File: config.mk
export PLATFORM = ihp-sg13g2
export DESIGN_NAME = sensor_conditioner
export DESIGN_NICKNAME = d
export VERILOG_FILES = /design/src/rtl/sensor_conditioner.sv
export SDC_FILE = /design/constraint.sdc
export NUM_CORES = 1
export LEC_CHECK = 0
export BUFFER_PORTS_ARGS = -buffer_cell sg13g2_buf_2
export CAP_MARGIN = 10
export CELL_PAD_IN_SITES_DETAIL_PLACEMENT = 0
export CELL_PAD_IN_SITES_GLOBAL_PLACEMENT = 1
export CORE_AREA = 24 24 103 106
export DETAILED_ROUTE_END_ITERATION = 10
export DIE_AREA = 0 0 127 130
export PLACE_DENSITY_LB_ADDON = 0.1
export SYNTH_ARGS = -nofsm -noshare
export SYNTH_HDL_FRONTEND = slang
export SYNTH_SLANG_ARGS = --single-unit
File: constraint.sdc
create_clock -name clock -period 1.85 [get_ports clock]
set_clock_uncertainty 0.15 [all_clocks]
set_input_delay 0.2775 -clock clock [delete_from_list [all_inputs] [get_ports clock]]
set_output_delay 0.2775 -clock clock [all_outputs]
set_load 0.03 [all_outputs]
File: src/rtl/sensor_conditioner.sv
// sensor_conditioner: turns two raw photocell beams into clean arrival/departure pulses,
// with synchronisation, debouncing, stuck-beam detection and full/empty gating.
`default_nettype none

module sensor_channel #(
  parameter int unsigned DEBOUNCE = 4,
  parameter int unsigned STUCK    = 255
) (
  input  logic clock,
  input  logic clear_flags,
  input  logic raw,
  input  logic gate,
  output logic pass_pulse,
  output logic drop_pulse,
  output logic fault
);

  localparam logic [3:0] DB_LAST    = 4'(DEBOUNCE - 1);
  localparam logic [7:0] STUCK_LAST = 8'(STUCK - 1);

  localparam logic [1:0] ST_IDLE    = 2'd0;
  localparam logic [1:0] ST_BLOCKED = 2'd1;
  localparam logic [1:0] ST_FAULT   = 2'd2;

  logic       sync1;
  logic       sync2;
  logic       level;
  logic [3:0] db_cnt;
  logic [1:0] state;
  logic [1:0] state_next;
  logic [7:0] stuck_cnt;
  logic       stuck_hit;
  logic       candidate;

  always_ff @(posedge clock) begin
    if (clear_flags) begin
      sync1 <= 1'b0;
      sync2 <= 1'b0;
    end else begin
      sync1 <= raw;
      sync2 <= sync1;
    end
  end

  // Level flips only after DEBOUNCE consecutive disagreeing samples.
  always_ff @(posedge clock) begin
    if (clear_flags) begin
      level  <= 1'b0;
      db_cnt <= 4'd0;
    end else if (sync2 != level) begin
      if (db_cnt == DB_LAST) begin
        level  <= ~level;
        db_cnt <= 4'd0;
      end else begin
        db_cnt <= db_cnt + 4'd1;
      end
    end else begin
      db_cnt <= 4'd0;
    end
  end

  always_ff @(posedge clock) begin
    if (clear_flags) begin
      state <= ST_IDLE;
    end else begin
      state <= state_next;
    end
  end

  // Held at zero outside BLOCKED, so it starts from zero on every entry.
  always_ff @(posedge clock) begin
    if (clear_flags || state != ST_BLOCKED) begin
      stuck_cnt <= 8'd0;
    end else begin
      stuck_cnt <= stuck_cnt + 8'd1;
    end
  end

  assign stuck_hit = (stuck_cnt == STUCK_LAST);

  always_comb begin
    state_next = state;
    case (state)
      ST_IDLE: begin
        if (level) state_next = ST_BLOCKED;
      end
      ST_BLOCKED: begin
        if (!level)         state_next = ST_IDLE;
        else if (stuck_hit) state_next = ST_FAULT;
      end
      ST_FAULT: begin
        if (!level) state_next = ST_IDLE;
      end
      default: state_next = ST_IDLE;
    endcase
  end

  always_comb begin
    fault     = (state == ST_FAULT);
    candidate = (state == ST_BLOCKED) && !level;
  end

  always_ff @(posedge clock) begin
    if (clear_flags) begin
      pass_pulse <= 1'b0;
      drop_pulse <= 1'b0;
    end else begin
      pass_pulse <= candidate & ~gate;
      drop_pulse <= candidate & gate;
    end
  end

endmodule

module sensor_conditioner #(
  parameter int unsigned DEBOUNCE = 4,
  parameter int unsigned STUCK    = 255
) (
  input  logic clock,
  input  logic clear_flags,
  input  logic bph_raw,
  input  logic fph_raw,
  input  logic full,
  input  logic empty,
  output logic BPH,
  output logic FPH,
  output logic reject,
  output logic underflow,
  output logic fault_b,
  output logic fault_f
);

  // Back arrivals are gated by full, front departures by empty.
  sensor_channel #(
    .DEBOUNCE (DEBOUNCE),
    .STUCK    (STUCK)
  ) u_back (
    .clock       (clock),
    .clear_flags (clear_flags),
    .raw         (bph_raw),
    .gate        (full),
    .pass_pulse  (BPH),
    .drop_pulse  (reject),
    .fault       (fault_b)
  );

  sensor_channel #(
    .DEBOUNCE (DEBOUNCE),
    .STUCK    (STUCK)
  ) u_front (
    .clock       (clock),
    .clear_flags (clear_flags),
    .raw         (fph_raw),
    .gate        (empty),
    .pass_pulse  (FPH),
    .drop_pulse  (underflow),
    .fault       (fault_f)
  );

endmodule

`default_nettype wire

File: ihp-sg13g2_excerpts/config.mk
# Some lines of ihp-sg13g2/config.mk
# A value set with ?= is a default, which the design's own settings replace.
export DONT_USE_CELLS += \
sg13g2_lgcp_1 \
sg13g2_sighold \
sg13g2_slgcp_1 \
sg13g2_dfrbp_2
export IO_PLACER_V ?= Metal2
export IO_PLACER_H ?= Metal3
export MIN_ROUTING_LAYER    ?= Metal2
export MAX_ROUTING_LAYER    ?= Metal5
File: ihp-sg13g2_excerpts/tech.lef
# Some lines of ihp-sg13g2/lef/sg13g2_tech.lef
LAYER Metal2
  TYPE ROUTING ;
  DIRECTION VERTICAL ;
  PITCH 0.48 ;
  WIDTH 0.20 ;
END Metal2
LAYER Metal3
  TYPE ROUTING ;
  DIRECTION HORIZONTAL ;
  PITCH 0.42 ;
  WIDTH 0.20 ;
END Metal3
LAYER Metal4
  TYPE ROUTING ;
  DIRECTION VERTICAL ;
  PITCH 0.48 ;
  WIDTH 0.20 ;
END Metal4
LAYER Metal5
  TYPE ROUTING ;
  DIRECTION HORIZONTAL ;
  PITCH 0.42 ;
  WIDTH 0.20 ;
END Metal5
# Some lines of ihp-sg13g2/lef/sg13g2_stdcell.lef
SITE CoreSite
  CLASS CORE ;
  SIZE 0.48 BY 3.78 ;
END CoreSite
File: ihp-sg13g2_excerpts/setRC.tcl
# Some lines of ihp-sg13g2/setRC.tcl
# kohm/um and pF/um, for estimates until the routed wires are extracted.
set_layer_rc -layer Metal2 -resistance 2.53519E-03 -capacitance 1.69121E-04
set_layer_rc -layer Metal3 -resistance 1.54329E-03 -capacitance 1.82832E-04
set_layer_rc -layer Metal4 -resistance 6.31424E-04 -capacitance 1.66454E-04
set_layer_rc -layer Metal5 -resistance 6.84051E-04 -capacitance 8.57431E-05
set_wire_rc -signal -resistance 2.07259E-03 -capacitance 1.73072E-04
set_wire_rc -clock -resistance 2.48603E-03 -capacitance 1.44812E-04
File: ihp-sg13g2_excerpts/cells.lib
/* Excerpt of the cell library that the flow read, with its values unchanged. It holds, for a
   selection of cell families, the type with the most instances after synthesis of run 1. It also
   covers part of the worst setup path after layout of run 1. Some of that path's arcs have their
   delay table, with only the index points near the path's slews and loads. The other tables are
   samples, cut to their first index points. Other cells, attributes and tables are omitted. */
/* ihp-sg13g2/lib/sg13g2_stdcell_typ_1p20V_25C.lib */
library (sg13g2_stdcell_typ_1p20V_25C) {
  delay_model : table_lookup;
  capacitive_load_unit (1,pf);
  leakage_power_unit : "1pW";
  time_unit : "1ns";
  voltage_unit : "1V";
  nom_temperature : 25;
  nom_voltage : 1.2;
  operating_conditions (sg13g2_stdcell_typ_1p20V_25C) {
    process : 1;
    temperature : 25;
    voltage : 1.2;
  }
  power_lut_template (POWER_7x7ds1) {
    variable_1 : input_transition_time;
    variable_2 : total_output_net_capacitance;
  }
  lu_table_template (TIMING_DELAY_7x7ds1) {
    variable_1 : input_net_transition;
    variable_2 : total_output_net_capacitance;
  }
  power_lut_template (passive_POWER_7x1ds1) {
    variable_1 : input_transition_time;
  }
  cell (sg13g2_buf_2) {
    area : 9.072;
    pin (X) {
      direction : "output";
      function : "A";
      timing () {
        related_pin : "A";
        timing_sense : positive_unate;
        timing_type : combinational;
        cell_rise (TIMING_DELAY_7x7ds1) {
          index_1 ("0.0186, 0.0966");
          index_2 ("0.001, 0.0468, 0.078");
          values ( \
            "0.0560683, 0.126202, 0.169967", \
            "0.0935084, 0.164723, 0.20844" \
          );
        }
      }
    }
    pin (A) {
      direction : "input";
      capacitance : 0.00261926;
    }
  }
  cell (sg13g2_dfrbpq_1) {
    area : 48.9888;
    cell_leakage_power : 510.516;
    pin (Q) {
      direction : "output";
      function : "IQ";
      timing () {
        related_pin : "CLK";
        timing_sense : non_unate;
        timing_type : rising_edge;
        cell_fall (TIMING_DELAY_7x7ds1) {
          index_1 ("0.0186, 0.0966");
          index_2 ("0.001, 0.0234, 0.039");
          values ( \
            "0.154285, 0.209118, 0.243731", \
            "0.191894, 0.246853, 0.281603" \
          );
        }
      }
    }
    pin (CLK) {
      direction : "input";
      capacitance : 0.00276968;
      internal_power () {
        rise_power (passive_POWER_7x1ds1) {
          index_1 ("0.0186, 0.0966");
          values ( \
            "0.0110468, 0.0106605" \
          );
        }
      }
    }
    pin (D) {
      direction : "input";
      capacitance : 0.00141962;
    }
    pin (RESET_B) {
      direction : "input";
      capacitance : 0.00508666;
    }
    ff (IQ,IQN) {
      clear : "RESET_B'";
      clocked_on : "CLK";
      next_state : "D";
    }
  }
  cell (sg13g2_inv_1) {
    area : 5.4432;
    pin (Y) {
      direction : "output";
      function : "!(A)";
      timing () {
        related_pin : "A";
        timing_sense : negative_unate;
        timing_type : combinational;
        cell_rise (TIMING_DELAY_7x7ds1) {
          index_1 ("0.0186, 0.0966");
          index_2 ("0.001, 0.0234, 0.039");
          values ( \
            "0.0205647, 0.0848969, 0.128137", \
            "0.0398334, 0.127379, 0.172342" \
          );
        }
      }
    }
    pin (A) {
      direction : "input";
      capacitance : 0.00286745;
    }
  }
  cell (sg13g2_nand2_1) {
    area : 7.2576;
    cell_leakage_power : 81.2456;
    pin (Y) {
      direction : "output";
      function : "!(A*B)";
      timing () {
        related_pin : "B";
        timing_sense : negative_unate;
        timing_type : combinational;
        cell_fall (TIMING_DELAY_7x7ds1) {
          index_1 ("0.0186, 0.0966");
          index_2 ("0.001, 0.0234");
          values ( \
            "0.0350609, 0.128175", \
            "0.0596944, 0.16506" \
          );
        }
      }
      internal_power () {
        related_pin : "B";
        rise_power (POWER_7x7ds1) {
          index_1 ("0.0186, 0.0966, 0.174");
          index_2 ("0.001, 0.0234");
          values ( \
            "0.00191815, 0.00206323", \
            "0.00176814, 0.00192937", \
            "0.00188254, 0.00186873" \
          );
        }
      }
    }
    pin (A) {
      direction : "input";
      capacitance : 0.00288593;
    }
    pin (B) {
      direction : "input";
      capacitance : 0.00297812;
    }
  }
  cell (sg13g2_nor2_1) {
    area : 7.2576;
    cell_leakage_power : 82.9235;
    pin (Y) {
      direction : "output";
      function : "!(A+B)";
    }
    pin (A) {
      direction : "input";
      capacitance : 0.00304068;
    }
    pin (B) {
      direction : "input";
      capacitance : 0.00291906;
    }
  }
}
Word level (Yosys, flattened, before mapping)
Cells that the tools add are included.
{"block": "op_classes", "add_sub_neg": 4, "eq_ne": 18, "mux": 10, "bitwise_logic": 10, "reduce_logical": 14}
{"cell": "$add 8x1->8 const B", "n": 2}
{"cell": "$eq 8x8->1 const B", "n": 2}
{"cell": "$mux 2", "n": 8}
{"cell": "$pmux 2 s3", "n": 2}
{"cell": "$add 4x1->4 const B", "n": 2}
{"cell": "$eq 4x2->1 const B", "n": 2}
{"cell": "$ne 2x1->1 const B", "n": 4}
{"cell": "$ne 3x3->1 const B", "n": 2}
{"cell": "$not 1->1", "n": 6}
{"cell": "$reduce_and 3->1", "n": 2}
{"cell": "$reduce_or 3->1", "n": 2}
{"cell": "$and 1x1->1", "n": 4}
{"cell": "$eq 2x1->1 const B", "n": 2}
{"cell": "$eq 2x2->1 const B", "n": 2}
{"cell": "$logic_not 2->1", "n": 2}
{"cell": "$ne 2x2->1 const B", "n": 2}
{"cell": "$reduce_and 2->1", "n": 2}
{"cell": "$logic_and 1x1->1", "n": 2}
{"cell": "$logic_not 1->1", "n": 2}
{"cell": "$logic_or 1x1->1", "n": 2}
{"cell": "$ne 1x1->1", "n": 2}
{"block": "word_totals", "regBits": 38, "input_bits": 6, "output_inout_bits": 6, "elab_cells": 72}

Longest topological paths before layout
Gate-level depths: netlist of run 1.
{"block": "depth", "depth_word": 4, "mapped_depth": 5, "depth_no_buf": 3}

Modules after synthesis
Synthesis of run 1 repeated with hierarchy kept, for this count alone.
{"block": "unflattened", "cells_unflattened": 164, "area_unflattened_um2": 3051.8}
{"mod": "sensor_channel", "n_inst": 2, "cells_per_inst": 82, "area_per_inst_um2": 1525.9}

Worst setup path before layout of run 1
Ideal clock, no wire load.
{"block": "synth_timing", "path_kind": "input-to-reg", "from": "input clear_flags", "to": "register u_back.drop_pulse", "setup_time_ps": 130, "arrival_time_ps": 642, "slack_ps": 928, "cell_stages": 5, "path_cell_list": "buf_4 inv_4 nand3b_1 buf_2 nor3_1"}
{"element": "start, declared", "line_no": "120", "source": "input logic clear_flags,"}
{"element": "end signal, assigned", "line_no": "109", "source": "drop_pulse <= candidate & gate;"}
{"element": "end, declared", "line_no": "14", "source": "output logic drop_pulse,"}

Worst setup path in the final report of run 1
{"block": "layout_timing", "from": "register u_back.state[0]", "to": "output fault_b"}
{"block": "layout_between", "elab_chain_len": 1}
{"element": "start, declared", "line_no": "29", "source": "logic [1:0] state;"}
{"element": "start signal, assigned", "line_no": "66", "source": "state <= state_next;"}
{"element": "$eq 2x2->1", "line_no": "99", "source": "fault = (state == ST_FAULT);"}
{"element": "end, declared", "line_no": "129", "source": "output logic fault_b,"}
No other way between the ends.

Cells and area after synthesis of run 1, for the excerpt's cell types
{"cell_type": "dfrbpq_1", "n": 38, "total_area_um2": 1861.6}
{"cell_type": "nand2_1", "n": 15, "total_area_um2": 108.9}
{"cell_type": "nor2_1", "n": 15, "total_area_um2": 108.9}
{"cell_type": "inv_1", "n": 11, "total_area_um2": 59.9}
{"cell_type": "buf_2", "n": 2, "total_area_um2": 18.1}
{"cell_type": "types not in the excerpt (21)", "n": 84, "total_area_um2": 943.5}
{"cell_type": "all cells", "n": 165, "total_area_um2": 3100.8}

Worst setup path after layout of run 1, arc by arc
With extracted wires. A load is pins plus wire; the timer also models wire resistance, so a delay can differ from the table's value at that load.
{"block": "layout_launch", "path_kind": "reg-to-output", "launch_clock_arrival_ns": 0.2226}
{"cell_type": "dfrbpq_1", "arc": "CLK -> Q", "edge_in_out": "rise -> fall", "input_wire_delay_ns": 0.0000, "in_slew_ns": 0.0426, "fanout": 4, "output_load_pF": 0.0156, "cell_delay_ns": 0.2015}
{"cell_type": "inv_1", "arc": "A -> Y", "edge_in_out": "fall -> rise", "input_wire_delay_ns": 0.0002, "in_slew_ns": 0.0558, "fanout": 3, "output_load_pF": 0.0137, "cell_delay_ns": 0.0726}
{"cell_type": "nand2_1", "arc": "B -> Y", "edge_in_out": "rise -> fall", "input_wire_delay_ns": 0.0001, "in_slew_ns": 0.0681, "fanout": 2, "output_load_pF": 0.0115, "cell_delay_ns": 0.0980}
{"cell_type": "inv_1", "arc": "A -> Y", "edge_in_out": "fall -> rise", "input_wire_delay_ns": 0.0001, "in_slew_ns": 0.0883, "fanout": 1, "output_load_pF": 0.0042, "cell_delay_ns": 0.0500}
{"cell_type": "buf_2", "arc": "A -> X", "edge_in_out": "rise -> rise", "input_wire_delay_ns": 0.0000, "in_slew_ns": 0.0383, "fanout": 1, "output_load_pF": 0.0337, "cell_delay_ns": 0.1154}
{"block": "layout_capture", "arrival_time_ns": 0.7611, "required_ns": 1.4225, "slack_ns": 0.6614}

==> results by stage, run 1 <==
Setup path:
- STA classifies the critical path startpoint as a register.
- On the worst path, the slowest cell contributes a delay of ~0.20 ns.
- Of all nets on the critical path, the largest fanout is 4.
- Among the stages of the critical path, the cell type that occurs most often is inv_1.
- The path type of the worst setup path is register to output pin.
- For this design, the slowest cell found on the critical path is dfrbpq_1.
- The kind of cell with the highest combined delay along the critical path is buffers and inverters.
- STA classifies the critical path endpoint as an output pin.
- STA puts the critical path data required time at roughly 1.4 ns.
- The signal on the critical path passes through inv_1 -> nand2_1 -> inv_1 -> buf_2.
- At the worst endpoint, the arrival time is roughly 0.76 ns.
- The number of buffers and inverters on the critical path is 3.

Floorplanning:
- Once the floorplan was initialized, standard cells occupied about half of the core.
- The number of core rows is 21.
- During I/O placement, the number of pins put on the boundary was 12.
- The die is between 100 and 150 um tall.
- The total core area is 6249 um^2.
- For this floorplan the total number of well-tap instances is 0.
- The die covers 16510 um^2.
- The die width is 127 um.

Clocking:
- Clock tree synthesis found a total of 38 sinks.
- The number of buffers inserted to repair setup after CTS is 0.
- In this run the number of H-tree levels came out at 3.
- The number of buffers inserted during clock tree synthesis is 9.
- The TritonCTS clock tree is done.
- The number of cells upsized or downsized after cts is 0.
- Hold repair after CTS inserted 0 buffers.
- In this run the clock root is driven by a buf_4.
- Clock-pin slew was measured on the worst setup and hold paths at around 0.040 ns.
- The longest clock path from root to sink contains 2 buffers.
- The clock insertion delay at the later pin of the skew report is between 0.2 and 0.25 ns.

Place:
- The post-placement cell area is about 3400 um^2.
- Once detailed placement completed, the half-perimeter wirelength came to roughly 2900 um.
- The pre-CTS worst setup slack is 0.7737 ns.
- The routability-driven placement congestion ratio is between 0.4 and 0.5.
- In this run the tool buffered the top-level ports with 11 buffer cells.

STA:
- Setup repair after global routing left no endpoint under its margin.
- The number of failing setup endpoints in the final timing report is 0.
- For the pin with the worst max-slew slack, the measured transition is around 0.30 ns.
- The worst max-slew margin expressed relative to the limit is between 80% and 90%.
- After layout, the worst setup slack is between 0.6 and 0.7 ns.
- The total count of max-transition violations in the final report came to 0.
- The final cycle utilization of the critical path is 64.25%.
- The smallest clock period supported by the final layout is computed as 1.189 ns.
- The final-report hold violation count is 0.
- The max-fanout violation count is 0.
- Across all hold checks on the routed design, the worst slack comes to 0.02919 ns.
- The achievable frequency is 841.3 MHz.
- Summed over all failing endpoints, the final setup total negative slack is 0 ns.

Drt:
- The total via count after detailed routing is 1160.
- The number of violations reported at the end of detailed-routing iteration 0 is 74.
- Before antenna repair, the detailed router went through 4 iterations.
- The average vias per placed instance is 5.225.
- Once detail routing completed, the nets flagged for antenna violations numbered 0.
- The detailed-route wire length per cell is approximately 18 um.
- The routed wire length is slightly below 4000 um.
- For this run, design rule violations remaining after detail routing come to 0.

Yosys:
- The synthesized cell area is approximately 3100 um^2.
- The number of distinct library cell variants in the gate-level netlist after synthesis is 26.
- The share of the Yosys chip area taken by registers is approximately three fifths.
- The synthesized area per cell is 18.79 um^2.
- Synthesis produced a netlist whose cell count is 165.
- After synthesis the netlist holds a flip-flop and latch count of 38.
- The number of warnings issued by yosys is 1.

Global routing:
- The all-layer global routing usage is under 10%.
- Summed over all layers, the global routing overflow is 0.
- The via count of the first global-routing pass is around 1100.
- The global-route wire length before repair is 6537 um.
- The initial antenna violation count is 0.
- Entering global routing, the biggest net connects 9 pins.

Cells and area:
- After routing the design area is 3571 um^2.
- Relative to the synthesized area, the layout overhead comes to 15.16%.
- The net count of the finished layout is around 230.
- Leaving out fill and tap cells, the most frequent cells in the layout are dfrbpq_1 (38), tiehi (38), nand2_1 (15), nor2_1 (15), inv_1 (13).
- 0 antenna diodes ended up in the layout.
- The fraction of layout instances using a drive strength above 1 is 11.71%.

Power:
- Across the VDD grid, the largest voltage drop is about 3.2 mV.
- In this run the static leakage power is roughly 0.18 uW.
- In this run the power density over the cells is between 400 and 500 nW/um^2.

Hold path:
- The path class of the tightest hold or removal check is input port to register.

Status:
- The flow ran to the end, and the final reports show no timing, DRC or antenna violations.

Flow run:
- The max-cap check violation count is 0.
==> report_power, final <==
part	switching (uW)	internal, uW
registers	1.79	1110
clock network	180	181
logic	14.8	6.55
==> layout make-up <==
cell class,instances,area [um^2]
inverter,12,70.76
clock buffer,9,130.6
clock inverter,2,10.89
sequential,38,1862
timing repair buffer,14,121.6
fill,343,2678
tie,38,275.8
multi-input combinational,109,1100
==> logic make-up after synthesis <==
logic type | count (synthesis) | share of synthesized area [%]
AND/OR/NAND/NOR | 76 | 22.88
XOR/XNOR | 13 | 6.085
flip-flops | 38 | 60.04
multiplexers | 1 | 0.5851
buffers and inverters | 17 | 4.272
other | 1 | 0.2341
AO/OA/AOI/OAI | 19 | 5.910
==> flip-flops by register name, indices dropped and copies added, names as in the netlist, 2 cells and up <==
| signal | flops |
|---|---|
| u_back.db_cnt | 4 |
| u_back.state | 2 |
| u_back.stuck_cnt | 8 |
| u_front.db_cnt | 4 |
| u_front.state | 2 |
| u_front.stuck_cnt | 8 |
==> stage by stage <==
stage | util [%] | instances | power, uW
floorplan | - | 202 | 1145
global placement | 54.88 | 211 | 1149
detailed placement | 54.88 | 211 | 1150
CTS | 57.14 | 222 | 1516
global route | 57.14 | 222 | 1550
finish | 57.14 | 222 | 1499
==> layer usage <==
metal | part of all wire [%] | vias up | GRT usage, % | wire length (um)
Metal5 | 0 | - | 0 | 0
Metal4 | 2.0 | 0 | 0 | 78
Metal3 | 42 | 16 | 5.338 | 1662
Metal2 | 56 | 484 | 9.525 | 2184
Metal1 | - | 660 | - | -
==> path summary, 6_finish.rpt <==
path / cells past startpoint / slack (ns) / start / end
setup / recovery: 4 / 0.66 / u_back.state[0] / fault_b
hold / removal: 2 / 0.03 / full / u_back.pass_pulse
setup reg to reg: 3 / 0.74 / u_front.stuck_cnt[2] / u_front.state[1]
hold reg to reg: 1 / 0.11 / u_back.sync1 / u_back.sync2
==> Yosys cell counts <==
library cell	number	area, um^2
a21oi_1	10	90.72
a21oi_2	2	29.03
buf_2	2	18.14
buf_4	3	43.55
dfrbpq_1	38	1862
inv_1	11	59.88
inv_4	1	10.89
mux2_1	1	18.14
nand2_1	15	108.9
nand2b_1	4	36.29
nand3_1	8	72.58
nand3b_1	3	38.10
nand4_1	5	54.43
nor2_1	15	108.9
nor2b_1	4	36.29
nor3_1	6	54.43
nor3_2	1	16.33
nor4_1	4	43.55
o21ai_1	7	63.50
or2_1	2	18.14
or3_1	5	63.50
or3_2	2	29.03
or4_1	2	29.03
tiehi	1	7.258
xnor2_1	3	43.55
xor2_1	10	145.2
==> worst reg2reg max path: cells and delay by family (launching register included) <==
kind / cells / stage delay [ns]
and+or+nand+nor: 2 / 0.56
AOI/OAI and AO/OA: 1 / 0.07
DFF: 1 / 0.22
Power figures use the tool's default switching activity.
==> inputs of run 2 (changes only) <==
Settings changed: CORE_AREA 24 24 103 106 to 24 24 106 109, DIE_AREA 0 0 127 130 to 0 0 130 133.
Clock period 1.85 ns to 1.2 ns, I/O delays scaled along.
==> results by stage, run 2 (same netlist as run 1, synthesis figures left out) <==
Drt:
- The remaining number of nets flagged by the antenna check after routing was 0 (unchanged).
- The Metal2 wire length came to 2301 um (was 2184 um).
- The Metal4 wire length is 42 um (was 78 um).
- The total via count after detailed routing was 1153 (was 1160).
- The detailed-routing iteration count for the pre-antenna-repair pass came to 4 (unchanged).
- The Metal3 wirelength from detailed routing is 1721 um (was 1662 um).
- The routed wire length is 4065 um (was 3925 um).
- The detailed-route wire length per cell is 17.99 um (was 17.68 um).
- The average vias per placed instance is 5.102 (was 5.225).
- The post-route DRC violation count came to 0 (unchanged).
- The number of violations reported at the end of detailed-routing iteration 0 is 56 (was 74).

STA:
- RSZ-0062 raised after global routing: no (unchanged).
- The final-report hold violation count was 0 (unchanged).
- The worst path in the final design needs a cycle of approximately 1.1 ns, including I/O delays and setup.
- The sum of negative setup slack is 0 ns (unchanged).
- The actual slew at the worst max-slew pin is 0.2871 ns (was 0.2996 ns).
- The worst max-slew margin expressed relative to the limit is 88.55% (was 88.05%).
- The worst hold slack was 0.03579 ns (was 0.02919 ns).
- The final cycle utilization of the critical path is about 94%.
- The achievable frequency is about 890 MHz.
- The total count of max-transition violations in the final report is 0 (unchanged).
- The max-fanout violation count is 0 (unchanged).
- The number of failing setup endpoints in the final timing report is 0 (unchanged).

Clocking:
- The maximum clock insertion buffer count came to 2 (unchanged).
- The number of buffers inserted during clock tree synthesis was 9 (unchanged).
- The number of buffers inserted for hold repair after clock tree synthesis is 4 (was 0).
- The clock insertion delay at the later pin of the skew report is 0.22 ns (about the same).
- The clock-pin slew on the worst setup and hold paths is 0.04 ns (about the same).
- The clock root buffer is buf_4 (unchanged).
- The number of buffers inserted to repair setup after CTS is 0 (unchanged).
- The number of H-tree levels is 3 (unchanged).
- The TritonCTS clock tree is done (unchanged).
- The clock sink count came to 38 (unchanged).
- The number of cells upsized or downsized after cts is 0 (unchanged).

Place:
- The number of cells in the design after placement is 211 (unchanged).
- The number of buffer cells added on primary ports is 11 (unchanged).
- The detailed placement HPWL is 2990 um (was 2928 um).
- The routability-driven placement congestion ratio is 0.4606 (was 0.4652).

Setup path:
- The critical-path maximum fanout is 7 (was 4).
- The data arrival time of the critical path came to 1.06 ns (was 0.76 ns).
- The type of element launching the critical path is a register (unchanged).
- The endpoint kind of the worst setup timing path is a register (was output pin).
- The critical path required time is 1.14 ns (was 1.42 ns).
- The path type of the worst setup path is register to register (was register to output pin).

Global routing:
- The global-route Metal3 utilization came to 5.358% (was 5.338%).
- The most heavily used metal layer in global routing is Metal2 (unchanged).
- The maximum number of pins on one net before global-route repair is 9 (unchanged).
- The via count of the first global-routing pass is 1148 (was 1136).
- The Metal2 routing resource usage after global routing was 9.052% (was 9.525%).
- The all-layer global routing usage is 3.487% (was 3.610%).
- The sum of overflow across all layers after global routing is 0 (unchanged).
- The Metal4 track demand over resource in global routing was 0% (unchanged).
- The global-route wire length before repair is 6652 um (was 6537 um).
- The initial antenna violation count was 0 (unchanged).

Status:
- Run status: finished, final reports clean (unchanged).

Cells and area:
- The filler cell count is 366 (was 343).
- The net count of the finished layout is 232 (was 228).
- Most frequent cells in the layout: dfrbpq_1 (38), tiehi (38), nand2_1 (15), nor2_1 (15), inv_1 (13) (unchanged).
- The number of antenna diodes is 0 (unchanged).
- The post-route non-filler standard cell count is 226 (was 222).
- The final standard cell utilization of the core is 56.13% (was 57.14%).
- Largest registers ranked by flip-flop count: u_back.stuck_cnt (8), u_front.stuck_cnt (8) (unchanged).
- The layout overhead on the synthesized area is 17.26% (was 15.16%).
- The fraction of layout instances using a drive strength above 1 is 11.50% (was 11.71%).

Floorplanning:
- The height of the die came to 133 um (was 130 um).
- The total core area is 6477 um^2 (was 6249 um^2).
- The well-tap cell count was 0 (unchanged).
- The die width is 130 um (was 127 um).
- The initial cell density of the core is 47.87% (was 49.62%).
- The number of primary I/O pins is 12 (unchanged).
- The number of core rows is 21 (unchanged).
- The die outline area is 17290 um^2 (was 16510 um^2).

Hold path:
- The class of the worst hold path is input port to register (unchanged).

Power:
- The reported leakage power is 0.1883 uW (was 0.1784 uW).
- The largest vdd supply drop is 3.053 mV (was 3.171 mV).
- The power density over the cells is 638.2 nW/um^2 (was 419.9 nW/um^2).

Flow run:
- The max-cap check violation count is 0 (unchanged).
## run 2: cell types whose count changed in the layout (fill, tap and decap cells not counted), sizes merged
cell and delta:
dlygate4sd3 +4
## run 2: cell type report
cell class | instances | area (um^2) | area share (%)
clock inverters | 2 | 10.89 | 0.2994
multi-input cells | 109 | 1100 | 30.24
repair buffers | 18 | 186.9 | 5.140
inverters | 12 | 70.76 | 1.946
tie cells | 38 | 275.8 | 7.585
clock buffers | 9 | 130.6 | 3.593
flip-flops and latches | 38 | 1862 | 51.20
## run 2: final timing paths
path | end | from | slack, ns | depth (start not counted)
setup / recovery | u_back.stuck_cnt[5] | u_back.stuck_cnt[2] | 0.08 | 3
hold / removal | u_back.state[1] | clear_flags | 0.04 | 4
setup reg to reg | u_back.stuck_cnt[5] | u_back.stuck_cnt[2] | 0.08 | 3
hold reg to reg | u_front.sync2 | u_front.sync1 | 0.11 | 1
## run 2: report_power, final
group          switching (uW)  total, uW  internal [uW]
Combinational            24.1       41.2           17.1
Sequential               2.78       1720           1720
Clock                     279        559            279
## run 2: metrics by stage
step | instance area (um^2) | setup WS, ns | power (uW)
floorplan | 3369 | 0.2799 | 1765
global placement | 3429 | 0.1631 | 1772
detailed placement | 3429 | 0.1284 | 1773
CTS | 3636 | 0.09496 | 2343
global route | 3636 | 0.02959 | 2398
finish | 3636 | 0.07590 | 2320
## run 2: routing by layer
| metal | vias up | share of wire, % |
|---|---|---|
| Metal5 | - | 0 |
| Metal2 | 479 | 57 |
| Metal4 | 0 | 1.0 |
| Metal1 | 667 | - |
| Metal3 | 7 | 42 |
## run 2: critical path, stage by stage, from the launching register on
cell	delay [ns]
dfrbpq_1	0.22
nand3_1	0.28
or3_2	0.25
a21oi_1	0.08
==> inputs of run 3 (changes only) <==
Settings changed: CORE_AREA 24 24 106 109 to 18 18 100 103, DIE_AREA 0 0 130 133 to 0 0 118 121.
==> results by stage, run 3 (same netlist as run 1, synthesis figures left out) <==
Status:
- Run status: finished, final reports clean (unchanged).

Clocking:
- The number of H-tree levels was 3 (unchanged).
- The clock insertion delay at the later pin of the skew report is 0.22 ns (about the same).
- The number of cells upsized or downsized after cts is 0 (unchanged).
- The clock root buffer is buf_4 (unchanged).
- The number of buffers inserted to repair setup after CTS is 0 (unchanged).
- The number of buffers inserted during clock tree synthesis is 9 (unchanged).
- The TritonCTS clock tree is done (unchanged).
- The clock sink count came to 38 (unchanged).
- The maximum clock insertion buffer count is 2 (unchanged).
- The clock-pin slew on the worst setup and hold paths is 0.04 ns (about the same).

Setup path:
- The critical path required time came to 1.14 ns (about the same).
- The peak per-stage delay on the critical path is 0.27 ns (was 0.28 ns).
- The cell type group with the largest total delay on the critical path is simple AND/OR/NAND/NOR gates (unchanged).
- Critical Path, Cell by Cell: nand3_1 -> or3_2 -> a21oi_1 (unchanged).
- The path type of the worst setup path is register to register (unchanged).
- The critical-path maximum fanout is 7 (unchanged).
- The endpoint kind of the worst setup timing path is a register (unchanged).
- The endpoint of the worst-slack reg-to-reg timing path is u_back.stuck_cnt[6] (was u_back.stuck_cnt[5]).
- The type of element launching the critical path is a register (unchanged).
- The number of buffers and inverters on the critical path is 0 (unchanged).
- The path depth of the worst reg2reg path is 3 (unchanged).
- The cell with the largest stage delay on the worst path was nand3_1 (unchanged).
- The cell count along the critical path is 3 (unchanged).
- The internal reg-to-reg setup slack is 0.09 ns (was 0.08 ns).
- The data arrival time of the critical path is 1.04 ns (was 1.06 ns).
- The beginning of the worst register-to-register path is u_back.stuck_cnt[2] (unchanged).

Global routing:
- The global-route wire length before repair was 6710 um (was 6652 um).
- The maximum number of pins on one net before global-route repair was 9 (unchanged).
- The all-layer global routing usage is 4.371% (was 3.487%).
- The initial antenna violation count is 0 (unchanged).
- The sum of overflow across all layers after global routing is 0 (unchanged).
- The via count of the first global-routing pass is 1200 (was 1148).

Drt:
- The detailed-routing iteration count for the pre-antenna-repair pass is 4 (unchanged).
- The remaining number of nets flagged by the antenna check after routing is 0 (unchanged).
- The Metal2 wire length came to 2297 um (was 2301 um).
- The detailed-route wire length per cell is 17.15 um (was 17.99 um).
- The Metal4 wire length is 48 um (was 42 um).
- The total via count after detailed routing came to 1173 (was 1153).
- The number of violations reported at the end of detailed-routing iteration 0 was 71 (was 56).
- The average vias per placed instance came to 5.167 (was 5.102).
- The Metal3 wirelength from detailed routing was 1546 um (was 1721 um).
- The top routing layer in use is Metal4 (unchanged).
- The post-route DRC violation count came to 0 (unchanged).
- The routed wire length is 3892 um (was 4065 um).

Floorplanning:
- The total core area was 6786 um^2 (was 6477 um^2).
- The height of the die was 121 um (was 133 um).
- The die width is 118 um (was 130 um).
- The well-tap cell count was 0 (unchanged).
- The number of primary I/O pins is 12 (unchanged).
- The number of core rows is 22 (was 21).
- The initial cell density of the core is 45.70% (was 47.87%).
- The die outline area came to 14280 um^2 (was 17290 um^2).

Place:
- The number of buffer cells added on primary ports was 11 (unchanged).
- The post-placement cell area is 3436 um^2 (was 3429 um^2).
- The routability-driven placement congestion ratio was 0.4506 (was 0.4606).
- The pre-CTS worst setup slack is 0.1165 ns (was 0.1284 ns).
- The number of cells in the design after placement is 212 (was 211).
- The detailed placement HPWL was 2866 um (was 2990 um).

STA:
- The max-fanout violation count is 0 (unchanged).
- The worst max-slew margin expressed relative to the limit was 88.73% (was 88.55%).
- The achievable frequency is 904.8 MHz (was 889.6 MHz).
- The final-report hold violation count is 0 (unchanged).
- The worst hold slack is 0.03744 ns (was 0.03579 ns).
- The sum of negative setup slack is 0 ns (unchanged).
- The final period demand of the worst path is 1.105 ns (was 1.124 ns).
- The actual slew at the worst max-slew pin is 0.2827 ns (was 0.2871 ns).
- RSZ-0062 raised after global routing: no (unchanged).
- The number of failing setup endpoints in the final timing report was 0 (unchanged).
- The total count of max-transition violations in the final report is 0 (unchanged).
- The final cycle utilization of the critical path is 92.10% (was 93.68%).
- The setup slack after layout is 0.09478 ns (was 0.07590 ns).

Cells and area:
- Largest registers ranked by flip-flop count: u_back.stuck_cnt (8), u_front.stuck_cnt (8) (unchanged).
- The post-route non-filler standard cell count is 227 (was 226).
- Most frequent cells in the layout: dfrbpq_1 (38), tiehi (38), nand2_1 (15), nor2_1 (15), inv_1 (13) (unchanged).
- The number of antenna diodes came to 0 (unchanged).
- The post-layout instance area was 3643 um^2 (was 3636 um^2).
- The fraction of layout instances using a drive strength above 1 is 11.45% (was 11.50%).
- The layout overhead on the synthesized area was 17.50% (was 17.26%).
- The net count of the finished layout is 233 (was 232).

Hold path:
- The worst hold path stage count is 4 (unchanged).
- The class of the worst hold path is input port to register (unchanged).
- The worst hold path startpoint is clear_flags (unchanged).
- The end point of the worst hold path is u_back.state[1] (unchanged).

Power:
- The reported leakage power came to 0.2086 uW (was 0.1883 uW).
- The largest vdd supply drop is 12.40 mV (was 3.053 mV).
- The power density over the cells came to 634.2 nW/um^2 (was 638.2 nW/um^2).

Flow run:
- The max-cap check violation count is 0 (unchanged).
[run 3: changes by cell type in the layout (fill, tap and decap cells not counted)]
| cell | delta |
|---|---|
| buf_1 | +1 |
[run 3: worst max-delay path by stage]
stage	startpoint	end	slack (ns)
after CTS	u_back.state[0]	fault_b	0.1
after global routing	u_back.stuck_cnt[2]	u_back.stuck_cnt[6]	0.007
after detailed placement	u_back.stuck_cnt[2]	u_back.state[1]	0.12
after floorplan	u_back.stuck_cnt[2]	u_back.state[1]	0.28
after global placement	u_front.stuck_cnt[2]	u_front.state[1]	0.16
final	u_back.stuck_cnt[2]	u_back.stuck_cnt[6]	0.09
[run 3: cell type report]
cell class	count	area, um^2
Fill cell	385	3143
Sequential cell	38	1862
Multi-Input combinational cell	109	1100
Tie cell	38	275.8
Timing Repair Buffer	19	194.1
Clock buffer	9	130.6
Inverter	12	70.76
Clock inverter	2	10.89
[run 3: report_power, final]
part           internal, uW  total, uW  switching (uW)
combinational          17.1       41.0            24.0
clock                   279        549             269
sequential             1720       1720            2.85
[run 3: worst register-to-register path: stages (launching register included)]
cell and delay [ns]:
dfrbpq_1 0.22, nand3_1 0.27, or3_2 0.25, a21oi_1 0.09
[run 3: through the flow]
stage | total power (uW) | utilization (%)
after floorplan | 1765 | -
after global placement | 1772 | 50.64
after detailed placement | 1773 | 50.64
after CTS | 2337 | 53.69
after global routing | 2388 | 53.69
final | 2311 | 53.69
[run 3: what timing repair did]
item	in CTS	in global routing
hold buffers	4	0
endpoints found under the setup margin	0	1
endpoints found under the hold margin	6	0
[run 3: routing by layer]
metal	track usage (%)	vias up
Metal1	-	670
Metal3	6.062	8
Metal4	0	0
Metal2	12.35	495
Metal5	0	-
